--- config.mk ---
export PLATFORM = ihp-sg13g2
export DESIGN_NAME = register_writeback_queue_flat
export DESIGN_NICKNAME = d
export VERILOG_FILES = /design/src/rtl/register_writeback_queue_if.sv /design/src/rtl/register_writeback_queue.sv /design/src/flat_wrapper.sv
export SDC_FILE = /design/constraint.sdc
export NUM_CORES = 1
export LEC_CHECK = 0
export BUFFER_PORTS_ARGS = -buffer_cell sg13g2_buf_4
export CORE_UTILIZATION = 61
export DETAILED_ROUTE_END_ITERATION = 16
export PLACE_DENSITY = 0.83
export SLEW_MARGIN = 20
export SYNTH_ARGS = -nofsm -noshare
export SYNTH_HDL_FRONTEND = slang
export SYNTH_SLANG_ARGS = --single-unit
--- constraint.sdc ---
create_clock -name clk -period 1.8 [get_ports clk]
set_clock_uncertainty 0.05 [all_clocks]
set_input_delay 0.09 -clock clk [delete_from_list [all_inputs] [get_ports clk]]
set_output_delay 0.09 -clock clk [all_outputs]
set_load 0.03 [all_outputs]
--- src/rtl/register_writeback_queue_if.sv ---
// Write-request handshake and register-file write port of the writeback queue.
// slave is the queue side, master is the datapath/register-file side.
interface register_writeback_queue_if #(
    parameter int ADDR_W = 5,
    parameter int DATA_W = 32
);
    logic              in_valid;
    logic              in_ready;
    logic [ADDR_W-1:0] in_addr;
    logic [DATA_W-1:0] in_data;
    logic [ADDR_W-1:0] addr_write;
    logic [DATA_W-1:0] data_write;
    logic              FLAG_register;

    modport slave (
        input  in_valid, in_addr, in_data,
        output in_ready, addr_write, data_write, FLAG_register
    );

    modport master (
        output in_valid, in_addr, in_data,
        input  in_ready, addr_write, data_write, FLAG_register
    );
endinterface

--- src/rtl/register_writeback_queue.sv ---
// Buffers register-file writes in a small circular FIFO, drains one per cycle,
// and forwards the youngest pending write for the source/target operand lookups.
module register_writeback_queue #(
    parameter int DEPTH  = 4,
    parameter int ADDR_W = 5,
    parameter int DATA_W = 32
) (
    input  logic                       clk,
    input  logic                       rst_n,
    register_writeback_queue_if.slave  bus,
    input  logic                       wb_hold,
    input  logic [ADDR_W-1:0]          query_src,
    input  logic [ADDR_W-1:0]          query_tgt,
    output logic                       fwd_src_hit,
    output logic [DATA_W-1:0]          fwd_src_data,
    output logic                       fwd_tgt_hit,
    output logic [DATA_W-1:0]          fwd_tgt_data,
    output logic [$clog2(DEPTH):0]     count,
    output logic                       empty,
    output logic                       full
);
    localparam int PTR_W = $clog2(DEPTH);
    localparam int CNT_W = PTR_W + 1;

    logic [ADDR_W-1:0] r_mem_addr [DEPTH];
    logic [DATA_W-1:0] r_mem_data [DEPTH];
    logic [PTR_W-1:0]  r_wr_ptr;
    logic [PTR_W-1:0]  r_rd_ptr;
    logic [CNT_W-1:0]  r_count;

    logic w_empty;
    logic w_full;
    logic w_pop;
    logic w_accept;
    logic w_push;

    assign w_empty  = (r_count == '0);
    assign w_full   = (r_count == CNT_W'(DEPTH));
    assign w_pop    = !w_empty && !wb_hold;
    assign w_accept = bus.in_valid && bus.in_ready;
    // Writes to register 0 complete the handshake but are never queued.
    assign w_push   = w_accept && (bus.in_addr != '0);

    assign bus.in_ready      = !w_full || w_pop;
    assign bus.FLAG_register = w_pop;
    assign bus.addr_write    = w_empty ? '0 : r_mem_addr[r_rd_ptr];
    assign bus.data_write    = w_empty ? '0 : r_mem_data[r_rd_ptr];

    assign count = r_count;
    assign empty = w_empty;
    assign full  = w_full;

    always_ff @(posedge clk or negedge rst_n) begin
        if (!rst_n) begin
            r_wr_ptr <= '0;
            r_rd_ptr <= '0;
            r_count  <= '0;
        end else begin
            if (w_push) r_wr_ptr <= r_wr_ptr + PTR_W'(1);
            if (w_pop)  r_rd_ptr <= r_rd_ptr + PTR_W'(1);
            case ({w_push, w_pop})
                2'b10:   r_count <= r_count + CNT_W'(1);
                2'b01:   r_count <= r_count - CNT_W'(1);
                default: r_count <= r_count;
            endcase
        end
    end

    always_ff @(posedge clk) begin
        if (w_push) begin
            r_mem_addr[r_wr_ptr] <= bus.in_addr;
            r_mem_data[r_wr_ptr] <= bus.in_data;
        end
    end

    // Walk from oldest to youngest so the last match seen is the youngest.
    function automatic logic [DATA_W:0] f_lookup(input logic [ADDR_W-1:0] q);
        logic [DATA_W:0] res;
        logic [PTR_W-1:0] idx;
        res = '0;
        for (int i = 0; i < DEPTH; i++) begin
            idx = r_rd_ptr + PTR_W'(i);
            if ((CNT_W'(i) < r_count) && (q != '0) && (r_mem_addr[idx] == q))
                res = {1'b1, r_mem_data[idx]};
        end
        return res;
    endfunction

    always_comb begin
        fwd_src_hit  = 1'b0;
        fwd_src_data = '0;
        fwd_tgt_hit  = 1'b0;
        fwd_tgt_data = '0;
        {fwd_src_hit, fwd_src_data} = f_lookup(query_src);
        {fwd_tgt_hit, fwd_tgt_data} = f_lookup(query_tgt);
    end
endmodule

--- src/flat_wrapper.sv ---
// flat-port wrapper written by rule: the top's interface ports become plain ports
module register_writeback_queue_flat 
#(
    parameter int DEPTH  = 4,
    parameter int ADDR_W = 5,
    parameter int DATA_W = 32
)
  (clk, rst_n, wb_hold, query_src, query_tgt, fwd_src_hit, fwd_src_data, fwd_tgt_hit, fwd_tgt_data, count, empty, full, bus_in_valid, bus_in_addr, bus_in_data, bus_in_ready, bus_addr_write, bus_data_write, bus_FLAG_register);
  register_writeback_queue_if #(.ADDR_W(ADDR_W), .DATA_W(DATA_W)) bus_i ();
  input  logic clk;
  input  logic rst_n;
  input  logic wb_hold;
  input  logic [ADDR_W-1:0] query_src;
  input  logic [ADDR_W-1:0] query_tgt;
  output logic fwd_src_hit;
  output logic [DATA_W-1:0] fwd_src_data;
  output logic fwd_tgt_hit;
  output logic [DATA_W-1:0] fwd_tgt_data;
  output logic [$clog2(DEPTH):0] count;
  output logic empty;
  output logic full;
  input wire logic [$bits(bus_i.in_valid)-1:0] bus_in_valid;
  input wire logic [$bits(bus_i.in_addr)-1:0] bus_in_addr;
  input wire logic [$bits(bus_i.in_data)-1:0] bus_in_data;
  output wire logic [$bits(bus_i.in_ready)-1:0] bus_in_ready;
  output wire logic [$bits(bus_i.addr_write)-1:0] bus_addr_write;
  output wire logic [$bits(bus_i.data_write)-1:0] bus_data_write;
  output wire logic [$bits(bus_i.FLAG_register)-1:0] bus_FLAG_register;
  assign bus_i.in_valid = bus_in_valid;
  assign bus_i.in_addr = bus_in_addr;
  assign bus_i.in_data = bus_in_data;
  assign bus_in_ready = bus_i.in_ready;
  assign bus_addr_write = bus_i.addr_write;
  assign bus_data_write = bus_i.data_write;
  assign bus_FLAG_register = bus_i.FLAG_register;
  register_writeback_queue #(.DEPTH(DEPTH), .ADDR_W(ADDR_W), .DATA_W(DATA_W)) u_core (.clk(clk), .rst_n(rst_n), .bus(bus_i), .wb_hold(wb_hold), .query_src(query_src), .query_tgt(query_tgt), .fwd_src_hit(fwd_src_hit), .fwd_src_data(fwd_src_data), .fwd_tgt_hit(fwd_tgt_hit), .fwd_tgt_data(fwd_tgt_data), .count(count), .empty(empty), .full(full));
endmodule
# [Word level (Yosys, flattened, before mapping)]
# Memories as Yosys holds them, arrays and structs flattened.
# Cells that the tools add are included.
# Widths: inputs -> output; s select.
[word_totals] regBits=7 mem_bits_rw=148 out_inout_bits=110 n_memories=2
[memory_table] memory="u_core.r_mem_data" words=4 word_bits=32 read_ports=4 rd_clocked_by_memory_dff=0 write_ports=1 line="register_writeback_queue.sv:26" source="logic [DATA_W-1:0] r_mem_data [DEPTH];"
[memory_table] memory="u_core.r_mem_addr" words=4 word_bits=5 read_ports=4 rd_clocked_by_memory_dff=0 write_ports=1 line="register_writeback_queue.sv:25" source="logic [ADDR_W-1:0] r_mem_addr [DEPTH];"
[classes] n_addsub=6 magnitude_cmp=4 eq_ne=11 muxes=13 n_reduce_logical=28
[ops] cell="$mux 33" n=8
[ops] cell="$eq 5x5->1" n=8
[ops] cell="$mux 32" n=1
[ops] cell="$logic_and 1x1->1" n=19
[ops] cell="$reduce_bool 5->1" n=3
[ops] cell="$lt 1x3->1 const A" n=2
[ops] cell="$lt 2x3->1 const A" n=2
[ops] cell="$pmux 3 s2" n=1
[ops] cell="$mux 5" n=1
[ops] cell="$add 2x1->2 const B" n=2
[ops] cell="$add 2x2->2 const B" n=2
[ops] cell="$add 3x1->3 const B" n=1
[ops] cell="$eq 3x3->1 const B" n=1
[ops] cell="$logic_not 1->1" n=3
[ops] cell="$logic_not 3->1" n=1
[ops] cell="$sub 3x1->3 const B" n=1
[ops] cell="$eq 2x1->1 const B" n=1
[ops] cell="$eq 2x2->1 const B" n=1
[ops] cell="$mux 1" n=2
[ops] cell="$reduce_bool 2->1" n=1
[ops] cell="$logic_or 1x1->1" n=1

# [Logic depth before layout (Yosys ltp)]
# Gate-level depths: netlist of run 1.
[depth] ltp_word=8 depth_mapped=12

# [Least setup slack after synthesis of run 1]
# OpenSTA, ideal clock, no wires.
[synth_path] kind="flip-flop to output port" from="register u_core.r_rd_ptr[1]" to="output fwd_src_data[0]" arrival_time_ns=1.666 required_time_ns=1.660 setup_slack_ns=-0.006 stages_incl_launch_ff=12 path_cell_list="dfrbpq_1 > buf_16 > buf_8 > buf_16 > mux4_1 > xor2_1 > nor4_2 > buf_8 > buf_8 > nand4_1 > mux2_1 > a221oi_1"
[synth_via] elab_chain_cells=7 elab_cells_between_ends=17 classes_between="add/sub (3); eq/ne (4); mux (4); reduce/logical (4); memory (2)"
[synth_rtl] item="start: declaration" line="register_writeback_queue.sv:28" source="logic [PTR_W-1:0] r_rd_ptr;"
[synth_rtl] item="start signal: assignment" line="register_writeback_queue.sv:60" source="if (w_pop) r_rd_ptr <= r_rd_ptr + PTR_W'(1);"
[synth_rtl] item="$add 2x1->2 or $mem_v2 4x5 (tied branches)"
[synth_rtl] item="$mem_v2 4x5 or $eq 5x5->1 (tied branches)"
[synth_rtl] item="$eq 5x5->1 or $logic_and 1x1->1 (tied branches)" line="register_writeback_queue.sv:83" source="if ((CNT_W'(i) < r_count) && (q != '0) && (r_mem_addr[idx] == q))"
[synth_rtl] item="$logic_and 1x1->1 or $mux 33 (tied branches)" line="register_writeback_queue.sv:83"
[synth_rtl] item="$mux 33 (2 in a row)" line="register_writeback_queue.sv:83"
[synth_rtl] item="$mux 33 (*)" line="register_writeback_queue.sv:83"
[synth_rtl] item="end: declaration" line="flat_wrapper.sv:16" source="output logic [DATA_W-1:0] fwd_src_data;"
# Mark *: on every way between the ends. The rest lies on a longest branch, timed or not.

# [Final worst setup path of run 1]
[layout_path] from="register u_core.r_rd_ptr[1]" to="output fwd_src_data[22]"
# The elaborated chain is that of the path after synthesis.

==> impl_results.rst, run 1 <==
.. list-table::
   :header-rows: 1

   * - Metric
     - Value
   * - Required time worst endpoint
     - 1.66 ns
   * - Max-fanout violation count
     - 1
   * - Global-route usage over all layers
     - between 10% and 20%
   * - Power per unit of standard cell area
     - 1080 nW/um^2
   * - Worst min-delay path class
     - input pin to register
   * - Row count
     - 52
   * - Antenna Nets Post-Route
     - 0
   * - Port bufs
     - 160
   * - Actual transition at the worst max-transition pin
     - a little under 0.4 ns
   * - Post-Route Utilization
     - around nine tenths
   * - Final global-route overflow total
     - 0
   * - Largest fanout of any net on the critical path
     - 6
   * - # Max-Cap Violations
     - 0
   * - Vias/cell
     - just under 8
   * - Fillers
     - around 840
   * - Wire per inst
     - approximately 44 um
   * - Number of unique standard cell types used by synthesis
     - 32
   * - Effective utilization at floorplan
     - 62.1%
   * - Root Buffer
     - sg13g2_buf_8
   * - Critical Setup Path Class
     - register to output port
   * - Simple-gate share of the synthesized area
     - between 10% and 20%
   * - Worst path setup slack after routing
     - -0.819 ns
   * - Largest net degree at the start of global routing
     - 17
   * - Layout overhead on the synthesized area
     - 44.5%
   * - Total via count after detailed routing
     - 16.2k
   * - Clock tree from TritonCTS
     - done
   * - Kind of end point of the critical path
     - output port
   * - Detailed placer's ending HPWL
     - between 40 and 50 mm
   * - First-pass GRT wire length
     - about 110 mm
   * - Maximum count of clock buffers along a single path
     - 3
   * - Largest family of logic cells by synthesized area
     - multiplexers
   * - Number of setup violations in the final report
     - approximately 130
   * - Clock Sink Count
     - about 160
   * - Data arrival, critical path
     - 2.48 ns
   * - Startpoint type of the worst setup path
     - register
   * - Total negative setup slack
     - -50.11 ns
   * - Violated checks
     - fanout limit, setup timing
   * - Hold path start
     - bus_in_valid
   * - RePlAce Congestion
     - between 0.5 and 0.6
   * - Complex-gate fraction of the synthesized area
     - 9.58%
   * - Total die area
     - around 55000 um^2
   * - Count of inserted antenna diode cells
     - 0
   * - Clock insertion delay at the later pin of the skew report
     - 0.38 ns
   * - Final Critical Period
     - 2.62 ns
   * - Share of final-layout standard cells stronger than drive strength 1
     - a little over a quarter
   * - Initial antenna violation count
     - 0
   * - Source of the critical timing path
     - u_core.r_rd_ptr[1]
   * - Multi-input gate area
     - ~14000 um^2
   * - H-tree Lvls
     - 5
   * - Height of the chip
     - roughly 230 um
   * - Area fraction of the dominant cell type after synthesis
     - between 30% and 40%
   * - Leading register cell type out of synthesis
     - sg13g2_dfrbpq_1
   * - Nets@finish
     - around 2.1k
   * - Reg2reg start
     - u_core.count[0]
   * - Number of standard cells after synthesis
     - between 1k and 1.5k
   * - Minimum hold slack
     - around 0.15 ns
   * - Clock slew at the register clock pins of the worst setup and hold paths
     - 0.03 ns
   * - Syn avg cell area
     - 17.8 um^2
   * - Pins Over Slew Limit
     - 0
   * - Total number of yosys warnings
     - 1
   * - Iter 0 DRT Violations
     - roughly 2.3k
   * - Fin crit share
     - 145%
   * - Xor/xnor cell area share of the yosys netlist
     - about 2.5%
   * - Post-detailed-route DRC marker count
     - 0
   * - Post-synthesis sequential area ratio
     - a little under a third
   * - I/O pin cnt
     - between 150 and 200
   * - Worst voltage drop across the vdd grid
     - about 0.021 V
   * - Via count of the first global-routing pass
     - roughly 14k
   * - Run status
     - finished with violations
   * - Most area-hungry cell type in the Yosys netlist
     - sg13g2_dfrbpq_1
   * - Core Footprint
     - 39200 um^2
   * - Max Freq
     - approximately 0.38 GHz
   * - RSZ-0062 raised after global routing
     - true
   * - Leading cell types by total area after synthesis
     - sg13g2_dfrbpq_1, sg13g2_mux2_1, sg13g2_a221oi_1, sg13g2_and4_1, sg13g2_mux4_1
   * - Die Wd
     - ~230 um
   * - Dominant cell by count in the synthesized netlist
     - sg13g2_mux2_1
   * - First-pass iteration count of the detailed router
     - 5
   * - Relative slew margins
     - between 80% and 90%
   * - Area of the mapped netlist
     - 24300 um^2
   * - Total leakage power
     - around 0.73 uW
   * - Final number of hold-violating endpoints
     - 0
   * - Footprint of the flip-flops and latches
     - 7600 um^2
   * - Worst setup timing slack at the placement stage
     - -0.266 ns
   * - Tap cell instance count
     - 0
   * - CTS buffer count
     - 49
   * - Total Routed Length
     - 90.3 mm
   * - Leading cell types by count after synthesis
     - sg13g2_mux2_1, sg13g2_dfrbpq_1, sg13g2_buf_2
   * - Synth Register Bits
     - around 160
   * - Multiplexer share of the synthesized area
     - between 30% and 40%
==> registers in the layout (all words and copies together) (netlist names) <==
signal             count
u_core.r_wr_ptr        2
u_core.count           3
u_core.r_mem_addr     20
u_core.r_mem_data    128
u_core.r_rd_ptr        2
==> final timing paths <==
check	end	slack, ns	depth (start not counted)
max in group asynchronous	u_core.r_wr_ptr[1]	1.41	2
min	u_core.r_wr_ptr[1]	0.15	5
min in group asynchronous	u_core.r_rd_ptr[0]	0.27	2
max reg2reg	u_core.r_mem_data[0][29]	-0.09	8
min reg2reg	u_core.r_mem_data[0][5]	0.28	1
max	fwd_src_data[22]	-0.82	15
==> layer usage <==
layer   vias up  GRT usage [%]  wire length, um
Metal1     6373              -                -
Metal2     7570           46.1            38700
Metal3     2163           23.3            32000
Metal4      140           4.40            18900
Metal5        -        0.00633              687
==> kinds of logic (layout without fill, tap and decap cells) <==
group,Yosys count,count (layout)
flops,155,155
simple gates,299,299
other cells,1,148
compound gates,203,203
xor+xnor,42,42
mux,425,425
buf+inv,242,795
==> worst max-delay path, cell delays in order (launching register included) <==
cell and delay [ns]:
sg13g2_dfrbpq_2 0.24, sg13g2_buf_8 0.11, sg13g2_buf_16 0.08, sg13g2_buf_16 0.07, sg13g2_buf_16 0.06, sg13g2_buf_16 0.07
sg13g2_buf_16 0.07, sg13g2_buf_16 0.07, sg13g2_buf_4 0.09, sg13g2_buf_2 0.08, sg13g2_mux2_1 0.17, sg13g2_mux2_2 0.19
sg13g2_and4_1 0.14, sg13g2_a221oi_1 0.26, sg13g2_o21ai_1 0.24, sg13g2_buf_4 0.15
==> cell type report <==
type / count / area share (%)
Tie cell: 148 / 3.06
Clock inverter: 5 / 0.0775
Clock buffer: 50 / 4.30
Inverter: 60 / 0.930
Multi-Input combinational cell: 969 / 40.6
Timing Repair Buffer: 680 / 29.3
Sequential cell: 155 / 21.6
==> cells in the final DEF, fill, tap and decap left out, types with 38 or more instances in the layout <==
| cell | count |
|---|---|
| sg13g2_a221oi_1 | 65 |
| sg13g2_and4_1 | 64 |
| sg13g2_buf_1 | 224 |
| sg13g2_buf_16 | 58 |
| sg13g2_buf_2 | 88 |
| sg13g2_buf_4 | 159 |
| sg13g2_buf_8 | 161 |
| sg13g2_dfrbpq_1 | 153 |
| sg13g2_dlygate4sd3_1 | 40 |
| sg13g2_inv_1 | 65 |
| sg13g2_mux2_1 | 387 |
| sg13g2_nand2_1 | 38 |
| sg13g2_nor2_1 | 57 |
| sg13g2_o21ai_1 | 66 |
| sg13g2_tiehi | 148 |
==> metrics by stage <==
stage               cell area, um^2  instances  total power [uW]
global route                  35100       2067             38700
finish                        35100       2067             37800
CTS                           33400       2000             33000
floorplan                     25400       1514             20200
detailed placement            28900       1840             26200
global placement              28900       1840             25500
==> where the power goes <==
part | switching (uW) | internal [uW] | total (uW)
Clock | 1390 | 2650 | 4040
Sequential | 1260 | 7070 | 8330
Combinational | 12200 | 13300 | 25500
Total | 14900 | 23000 | 37800
==> repair_timing <==
| action | CTS | global route |
|---|---|---|
| setup buffers | 78 | 100 |
| resized for setup | 222 | 168 |
| hold buffers | 40 | 0 |
| cloned | 0 | 0 |
| hold endpoints to repair | 160 | 0 |
| endpoints found under the setup margin | 131 | 103 |
| pin swaps | 50 | 92 |
(Power assumes the default switching activity.)
==> run 2: changes to the inputs <==
--- a/config.mk
+++ b/config.mk
@@ -6,9 +6,9 @@
 export NUM_CORES = 1
 export LEC_CHECK = 0
 export BUFFER_PORTS_ARGS = -buffer_cell sg13g2_buf_4
-export CORE_UTILIZATION = 61
+export CORE_UTILIZATION = 63
 export DETAILED_ROUTE_END_ITERATION = 16
-export PLACE_DENSITY = 0.83
+export PLACE_DENSITY = 0.85
 export SLEW_MARGIN = 20
 export SYNTH_ARGS = -nofsm -noshare
 export SYNTH_HDL_FRONTEND = slang
==> constraint.sdc (replaced) <==
create_clock -name clk -period 3.3 [get_ports clk]
set_clock_uncertainty 0.05 [all_clocks]
set_input_delay 0.165 -clock clk [delete_from_list [all_inputs] [get_ports clk]]
set_output_delay 0.165 -clock clk [all_outputs]
set_load 0.03 [all_outputs]
==> run 2 against run 1 <==
Against the previous run:
- the flow finishes with violations (fanout limit)
- final area down 18%
- routed wire length down 37%
- register-to-register slack better by 1.3 ns
- non-clock buffer count down 295
- critical path type unchanged
- largest cell class unchanged
- highest routed layer unchanged
==> impl_results.rst, run 2 (synthesis results as in run 1) <==
.. list-table::
   :header-rows: 1

   * - Metric
     - Value
   * - Max-fanout violation count
     - 1 (unchanged)
   * - Cell depth of the worst flop-to-flop path
     - 7 (-1)
   * - Non-Filler Cell Area, Final
     - 28900 um^2 (-18%)
   * - Total via count after detailed routing
     - 12.2k (-25%)
   * - Core Footprint
     - 37800 um^2 (-3.6%)
   * - Required time worst endpoint
     - 3.08 ns (+1.42 ns)
   * - Largest register FFs
     - 128 (unchanged)
   * - # Max-Cap Violations
     - 0 (unchanged)
   * - Maximum count of clock buffers along a single path
     - 3 (unchanged)
   * - Count of inserted antenna diode cells
     - 0 (unchanged)
   * - Kind of end point of the critical path
     - output port
   * - Worst voltage drop across the vdd grid
     - 0.00905 V (-56%)
   * - H-tree Lvls
     - 5 (unchanged)
   * - Max Freq
     - about 0.32 GHz
   * - Worst min-delay path class
     - input pin to register
   * - Wire per inst
     - 32.2 um (-26%)
   * - Worst path setup slack after routing
     - 0.197 ns (+1.02 ns)
   * - CTS buffer count
     - 49 (unchanged)
   * - Tap cell instance count
     - 0 (unchanged)
   * - Worst setup timing slack at the placement stage
     - 0.487 ns (+0.753 ns)
   * - Most frequent cells in the layout
     - sg13g2_mux2_1, sg13g2_buf_1, sg13g2_buf_4
   * - Clock slew at the register clock pins of the worst setup and hold paths
     - 0.03 ns (about the same)
   * - Fin crit share
     - between 90% and 100%
   * - Power per unit of standard cell area
     - 538 nW/um^2 (-50%)
   * - Total Routed Length
     - 57.0 mm (-37%)
   * - Reg-to-Reg End
     - u_core.r_mem_data[0][9]
   * - Startpoint type of the worst setup path
     - register
   * - Row count
     - 51 (-1.9%)
   * - Detailed placer's ending HPWL
     - 43.7 mm (-5.5%)
   * - Source of the critical timing path
     - u_core.r_rd_ptr[1]
   * - Clock insertion delay at the later pin of the skew report
     - 0.38 ns (about the same)
   * - Port bufs
     - 160 (unchanged)
   * - Violated checks
     - fanout limit
   * - Global-route usage over all layers
     - 13.9% (-3.8 points)
   * - Final Critical Period
     - ~3.1 ns
   * - Die Wd
     - 231 um (-1.4%)
   * - Total die area
     - 53600 um^2 (-2.7%)
   * - Relative slew margins
     - 74.0% (-11 points)
   * - Biggest register
     - u_core.r_mem_data
   * - RePlAce Congestion
     - 0.535 (+2.0%)
   * - Initial antenna violation count
     - 0 (unchanged)
   * - Worst-case register-to-register setup slack
     - 1.19 ns (+1.28 ns)
   * - First-pass iteration count of the detailed router
     - 5 (unchanged)
   * - Nets@finish
     - 1819 (-14%)
   * - Iter 0 DRT Violations
     - 994 (-56%)
   * - Share of final-layout standard cells stronger than drive strength 1
     - 13.2% (-13 points)
   * - Sum of internal, switching and leakage power
     - 15500 uW (-59%)
   * - Pins Over Slew Limit
     - 0 (unchanged)
   * - Final number of hold-violating endpoints
     - 0 (unchanged)
   * - Actual transition at the worst max-transition pin
     - 0.653 ns (+0.264 ns)
   * - Clock tree from TritonCTS
     - done
   * - Antenna Nets Post-Route
     - 0 (unchanged)
   * - Via count of the first global-routing pass
     - 12.2k (-14%)
   * - Vias/cell
     - 6.91 (-12%)
   * - Largest fanout of any net on the critical path
     - 8 (+2)
   * - I/O pin cnt
     - 161 (unchanged)
   * - Capture point of the critical path
     - fwd_tgt_data[24]
   * - Data arrival, critical path
     - 2.89 ns (+0.41 ns)
   * - Final global-route overflow total
     - 0 (unchanged)
   * - RSZ-0062 raised after global routing
     - false
   * - Layout overhead on the synthesized area
     - 19.0%
   * - Total leakage power
     - 0.801 uW (+9.4%)
   * - Effective utilization at floorplan
     - 64.4% (+2.3 points)
   * - Post-detailed-route DRC marker count
     - 0 (unchanged)
   * - Number of setup violations in the final report
     - 0 (-100%)
   * - Run status
     - finished with violations
   * - Largest net degree at the start of global routing
     - 17 (unchanged)
   * - Root Buffer
     - sg13g2_buf_8
   * - Clock Sink Count
     - 155 (unchanged)
   * - Most common cell after layout, fill and taps aside
     - sg13g2_mux2_1
   * - Height of the chip
     - 231 um (-1.4%)
   * - Reg2reg start
     - u_core.count[1]
   * - Critical Setup Path Class
     - register to output port
   * - Total negative setup slack
     - 0 ns (+50.11 ns)
   * - Placed cell areas
     - 26700 um^2 (-7.7%)
   * - First-pass GRT wire length
     - 88.3 mm (-21%)
run 2: layer usage:
layer,wire length [um],track usage [%],vias up
Metal4,4760,1.22,42
Metal5,304,0.0513,-
Metal1,-,-,5786
Metal3,23700,20.4,784
Metal2,28200,35.7,5630
run 2: area by class of cell:
type | count | area (um^2)
Multi-Input combinational cell | 969 | 14000
Clock inverter | 5 | 27.2
Clock buffer | 49 | 1500
Sequential cell | 155 | 7590
Fill cell | 1508 | 8830
Timing Repair Buffer | 385 | 4350
Tie cell | 148 | 1070
Inverter | 60 | 327
run 2: critical path: stages, from the launching register on:
cell,delay [ns]
sg13g2_dfrbpq_1,0.24
sg13g2_buf_1,0.28
sg13g2_mux4_1,0.37
sg13g2_or3_1,0.18
sg13g2_a21oi_2,0.11
sg13g2_nand4_1,0.28
sg13g2_buf_1,0.19
sg13g2_buf_1,0.21
sg13g2_mux2_1,0.18
sg13g2_a221oi_1,0.27
sg13g2_buf_4,0.21
run 2: how the worst min path moves through the flow:
stage	start	end	slack, ns	cells after the start
floorplan	rst_n	u_core.count[0]	0.21	0
global placement	u_core.r_wr_ptr[0]	u_core.r_wr_ptr[0]	0.24	1
detailed placement	u_core.r_wr_ptr[0]	u_core.r_wr_ptr[0]	0.25	1
CTS	bus_in_valid	u_core.r_wr_ptr[0]	0.08	4
global route	bus_in_valid	u_core.r_wr_ptr[0]	0.11	4
finish	bus_in_valid	u_core.r_wr_ptr[0]	0.13	4
run 2: what timing repair did:
| action | CTS | global route |
|---|---|---|
| hold buffers | 39 | 0 |
| setup endpoints to repair | 0 | 20 |
| hold endpoints to repair | 157 | 0 |
| resized for setup | 0 | 9 |
| setup buffers | 0 | 2 |
run 2: per-stage QoR:
stage                     instances  util, %  hold slack, ns
after detailed placement       1676     70.8           0.249
after floorplan                1514        -           0.212
after global routing           1771     76.6           0.111
after global placement         1676     70.8           0.240
final                          1771     76.6           0.125
after CTS                      1769     76.5          0.0807
run 2: report_power, final:
part	switching (uW)	internal (uW)
clock	692	1440
sequential	595	3860
combinational	4670	4290
total	5960	9590
==> run 3: changes to the inputs <==
--- a/config.mk
+++ b/config.mk
@@ -6,9 +6,9 @@
 export NUM_CORES = 1
 export LEC_CHECK = 0
 export BUFFER_PORTS_ARGS = -buffer_cell sg13g2_buf_4
-export CORE_UTILIZATION = 63
+export CORE_UTILIZATION = 55
 export DETAILED_ROUTE_END_ITERATION = 16
-export PLACE_DENSITY = 0.85
+export PLACE_DENSITY_LB_ADDON = 0.2
 export SLEW_MARGIN = 20
 export SYNTH_ARGS = -nofsm -noshare
 export SYNTH_HDL_FRONTEND = slang
==> constraint.sdc (replaced) <==
create_clock -name clk -period 2.5 [get_ports clk]
set_clock_uncertainty 0.05 [all_clocks]
set_input_delay 0.125 -clock clk [delete_from_list [all_inputs] [get_ports clk]]
set_output_delay 0.125 -clock clk [all_outputs]
set_load 0.03 [all_outputs]
==> run 3 against run 2 <==
Against the previous run:
- the flow still finishes with violations (fanout limit)
- global-route usage fell by 1.7 points
- clock power grew 31%
- total power grew 37%
- non-clock buffer count increased by 53
- sequential power rose by 31%
- final area increased by 4.4%
- flip-flop and latch count is the same
- die area is 12% higher
- worst hold slack got worse by 0.014 ns
- clock-buffer cell count stayed put
- register-to-register slack lost 0.84 ns
- worst setup slack lost 0.11 ns
- critical endpoint is now fwd_tgt_data[12]
- largest cell class unchanged
==> impl_results.rst, run 3 (synthesis results as in run 1) <==
.. list-table::
   :header-rows: 1

   * - Metric
     - Value
   * - Clock insertion delay at the later pin of the skew report
     - 0.37 ns (about the same)
   * - CTS buffer count
     - 49 (unchanged)
   * - Largest fanout of any net on the critical path
     - 7 (-1)
   * - Die Wd
     - 245 um (+6.0%)
   * - Worst setup timing slack at the placement stage
     - 0.146 ns (-0.341 ns)
   * - Total leakage power
     - 1.10 uW (+37%)
   * - Reg2reg start
     - u_core.count[1]
   * - Total via count after detailed routing
     - 11.9k (-3.0%)
   * - Cell depth of the worst flop-to-flop path
     - 7 (unchanged)
   * - RSZ-0062 raised after global routing
     - true
   * - Wire per inst
     - 31.2 um (-2.9%)
   * - Pins Over Slew Limit
     - 0 (unchanged)
   * - Max-fanout violation count
     - 1 (unchanged)
   * - Clock slew at the register clock pins of the worst setup and hold paths
     - 0.03 ns (about the same)
   * - Total die area
     - 60100 um^2 (+12%)
   * - Final number of hold-violating endpoints
     - 0 (unchanged)
   * - Post-detailed-route DRC marker count
     - 0 (unchanged)
   * - Antenna Nets Post-Route
     - 0 (unchanged)
   * - First-pass GRT wire length
     - 86.7 mm (-1.8%)
   * - Worst min-delay path class
     - input pin to register
   * - Detailed placer's ending HPWL
     - 43.6 mm (-0.14%)
   * - Non-Filler Cell Area, Final
     - 30200 um^2 (+4.4%)
   * - RePlAce Congestion
     - 0.535 (+0.11%)
   * - Max Freq
     - about 0.41 GHz
   * - I/O pin cnt
     - 161 (unchanged)
   * - Fin cells
     - 1824 (+3.0%)
   * - Initial antenna violation count
     - 0 (unchanged)
   * - Reg-to-Reg End
     - u_core.r_mem_data[0][1]
   * - Metal2 wire length
     - 28.9 mm (+2.5%)
   * - Actual transition at the worst max-transition pin
     - 0.773 ns (+0.120 ns)
   * - Fin crit share
     - between 90% and 100%
   * - Clock Sink Count
     - 155 (unchanged)
   * - Number of setup violations in the final report
     - 0 (unchanged)
   * - Power spent charging and discharging nets
     - 7910 uW (+33%)
   * - Worst voltage drop across the vdd grid
     - 0.0151 V (+67%)
   * - Core Footprint
     - 43600 um^2 (+16%)
   * - DR WL Metal3
     - 24.6 mm (+3.9%)
   * - WHS Endpoint
     - u_core.count[0]
   * - Largest net degree at the start of global routing
     - 17 (unchanged)
   * - Data arrival, critical path
     - 2.24 ns (-0.65 ns)
   * - Iter 0 DRT Violations
     - 975 (-1.9%)
   * - Root Buffer
     - sg13g2_buf_8
   * - Combinational Power Share
     - 59.3% (+1.7 points)
   * - Instance count after placement with tap cells included
     - 1699 (+1.4%)
   * - Total internal power
     - 13400 uW (+39%)
   * - Worst-case register-to-register setup slack
     - 0.35 ns (-0.84 ns)
   * - Metal3 usage in global routing
     - 19.1% (-1.4 points)
   * - Via count of the first global-routing pass
     - 12.2k (-0.49%)
   * - Height of the chip
     - 245 um (+6.0%)
   * - Metal4 Track Usage GR
     - 0.569% (-0.66 points)
   * - Largest register FFs
     - 128 (unchanged)
   * - Net Sw Frac
     - 37.2% (-1.1 points)
   * - # Max-Cap Violations
     - 0 (unchanged)
   * - Maximum count of clock buffers along a single path
     - 3 (unchanged)
   * - Total Routed Length
     - 57.0 mm (about the same)
   * - Port bufs
     - 160 (unchanged)
   * - Nets@finish
     - 1872 (+2.9%)
   * - H-tree Lvls
     - 5 (unchanged)
   * - First-pass iteration count of the detailed router
     - 5 (unchanged)
   * - Post-Route Utilization
     - 69.2% (-7.4 points)
   * - Share of final-layout standard cells stronger than drive strength 1
     - 19.0% (+5.8 points)
   * - Placed cell areas
     - 27100 um^2 (+1.6%)
   * - Metal2 usage
     - 30.2% (-5.5 points)
   * - Most frequent cells in the layout
     - sg13g2_mux2_1, sg13g2_buf_4, sg13g2_dfrbpq_1
   * - Startpoint type of the worst setup path
     - register
   * - Layout overhead on the synthesized area
     - 24.2%
   * - Portion of total power attributed to the clock network
     - 13.2% (-0.5 points)
   * - Vias/cell
     - 6.51 (-5.8%)
   * - Routing layer with the top usage in global route
     - Metal2
   * - Required time worst endpoint
     - 2.33 ns (-0.75 ns)
   * - Tap cell instance count
     - 0 (unchanged)
   * - Hold depth
     - 4 (unchanged)
   * - Kind of end point of the critical path
     - output port
   * - Worst path setup slack after routing
     - 0.0871 ns (-0.110 ns)
   * - Effective utilization at floorplan
     - 55.7% (-8.6 points)
   * - Power per unit of standard cell area
     - 704 nW/um^2 (+31%)
   * - Run status
     - finished with violations
   * - Hold path start
     - bus_in_valid
   * - Most common cell after layout, fill and taps aside
     - sg13g2_mux2_1
   * - Violated checks
     - fanout limit
   * - Biggest register
     - u_core.r_mem_data
   * - Fillers
     - 2000 (+33%)
   * - Relative slew margins
     - 69.2% (-4.8 points)
   * - Clock tree from TritonCTS
     - done
   * - Row count
     - 55 (+7.8%)
   * - Final global-route overflow total
     - 0 (unchanged)
   * - Minimum hold slack
     - 0.111 ns (-0.0139 ns)
   * - Global-route usage over all layers
     - 12.2% (-1.7 points)
   * - Sum of Metal4 wire segment lengths after detailed routing
     - 3.21 mm (-32%)
   * - Count of inserted antenna diode cells
     - 0 (unchanged)
   * - Fraction of power consumed by sequential logic
     - 27.5% (-1.1 points)
   * - Critical Setup Path Class
     - register to output port
   * - Final Critical Period
     - roughly 2.4 ns
run 3: cell count changes in the layout (fill, tap and decap cells not counted), sizes merged:
cell / change
buf: +53
run 3: power groups by stage:
| stage | sequential [uW] | combinational, uW | clock (uW) |
|---|---|---|---|
| final | 5850 | 12600 | 2800 |
| after floorplan | 5480 | 9090 | 0 |
| after CTS | 5830 | 12000 | 2810 |
| after detailed placement | 5850 | 11700 | 0 |
| after global placement | 5780 | 11600 | 0 |
| after global routing | 5980 | 13400 | 2940 |
run 3: worst max path at each step:
stage | from | endpoint | slack [ns] | cells after the start
3_3_place_gp | u_core.r_rd_ptr[0] | fwd_src_data[8] | 0.22 | 10
2_1_floorplan | u_core.r_rd_ptr[1] | fwd_src_data[0] | 0.66 | 11
5_1_grt | u_core.r_rd_ptr[1] | fwd_src_data[0] | -0.06 | 9
6_report | u_core.r_rd_ptr[1] | fwd_tgt_data[12] | 0.09 | 10
3_5_place_dp | u_core.r_rd_ptr[1] | fwd_tgt_data[16] | 0.15 | 11
4_1_cts | u_core.r_rd_ptr[1] | fwd_tgt_data[25] | 0.004 | 12
run 3: final cells by class:
cell class,count,area (um^2),share of cell area (%)
sequential,155,7600,25.2
clock buffer,49,1500,4.98
inverter,60,327,1.08
multi-input combinational,969,14100,46.7
clock inverter,5,27.2,0.0902
tie,148,1070,3.56
timing repair buffer,438,5550,18.4
run 3: per-stage QoR:
| step | total power [uW] | setup TNS (ns) |
|---|---|---|
| after CTS | 20600 | 0 |
| after global routing | 22400 | -0.324 |
| after detailed placement | 17600 | 0 |
| final | 21300 | 0 |
| after floorplan | 14600 | 0 |
| after global placement | 17300 | 0 |
run 3: what timing repair did:
action	in CTS	in global routing
gates resized for setup	41	88
hold buffers	39	0
setup buffers	7	25
setup endpoints to repair	64	63
pin swaps	11	43
endpoints found under the hold margin	157	0
run 3: critical path, stage by stage (launching register included):
cell	delay, ns
sg13g2_dfrbpq_2	0.26
sg13g2_buf_8	0.11
sg13g2_mux4_1	0.25
sg13g2_xor2_1	0.13
sg13g2_a21oi_2	0.09
sg13g2_nand4_1	0.18
sg13g2_buf_8	0.15
sg13g2_buf_4	0.11
sg13g2_mux2_1	0.13
sg13g2_a221oi_1	0.24
sg13g2_buf_4	0.19
run 3: per-layer routing:
layer	vias to the layer above	share of wire, %
Metal5	-	0.37
Metal4	21	5.6
Metal3	532	43
Metal2	5439	51
Metal1	5885	-
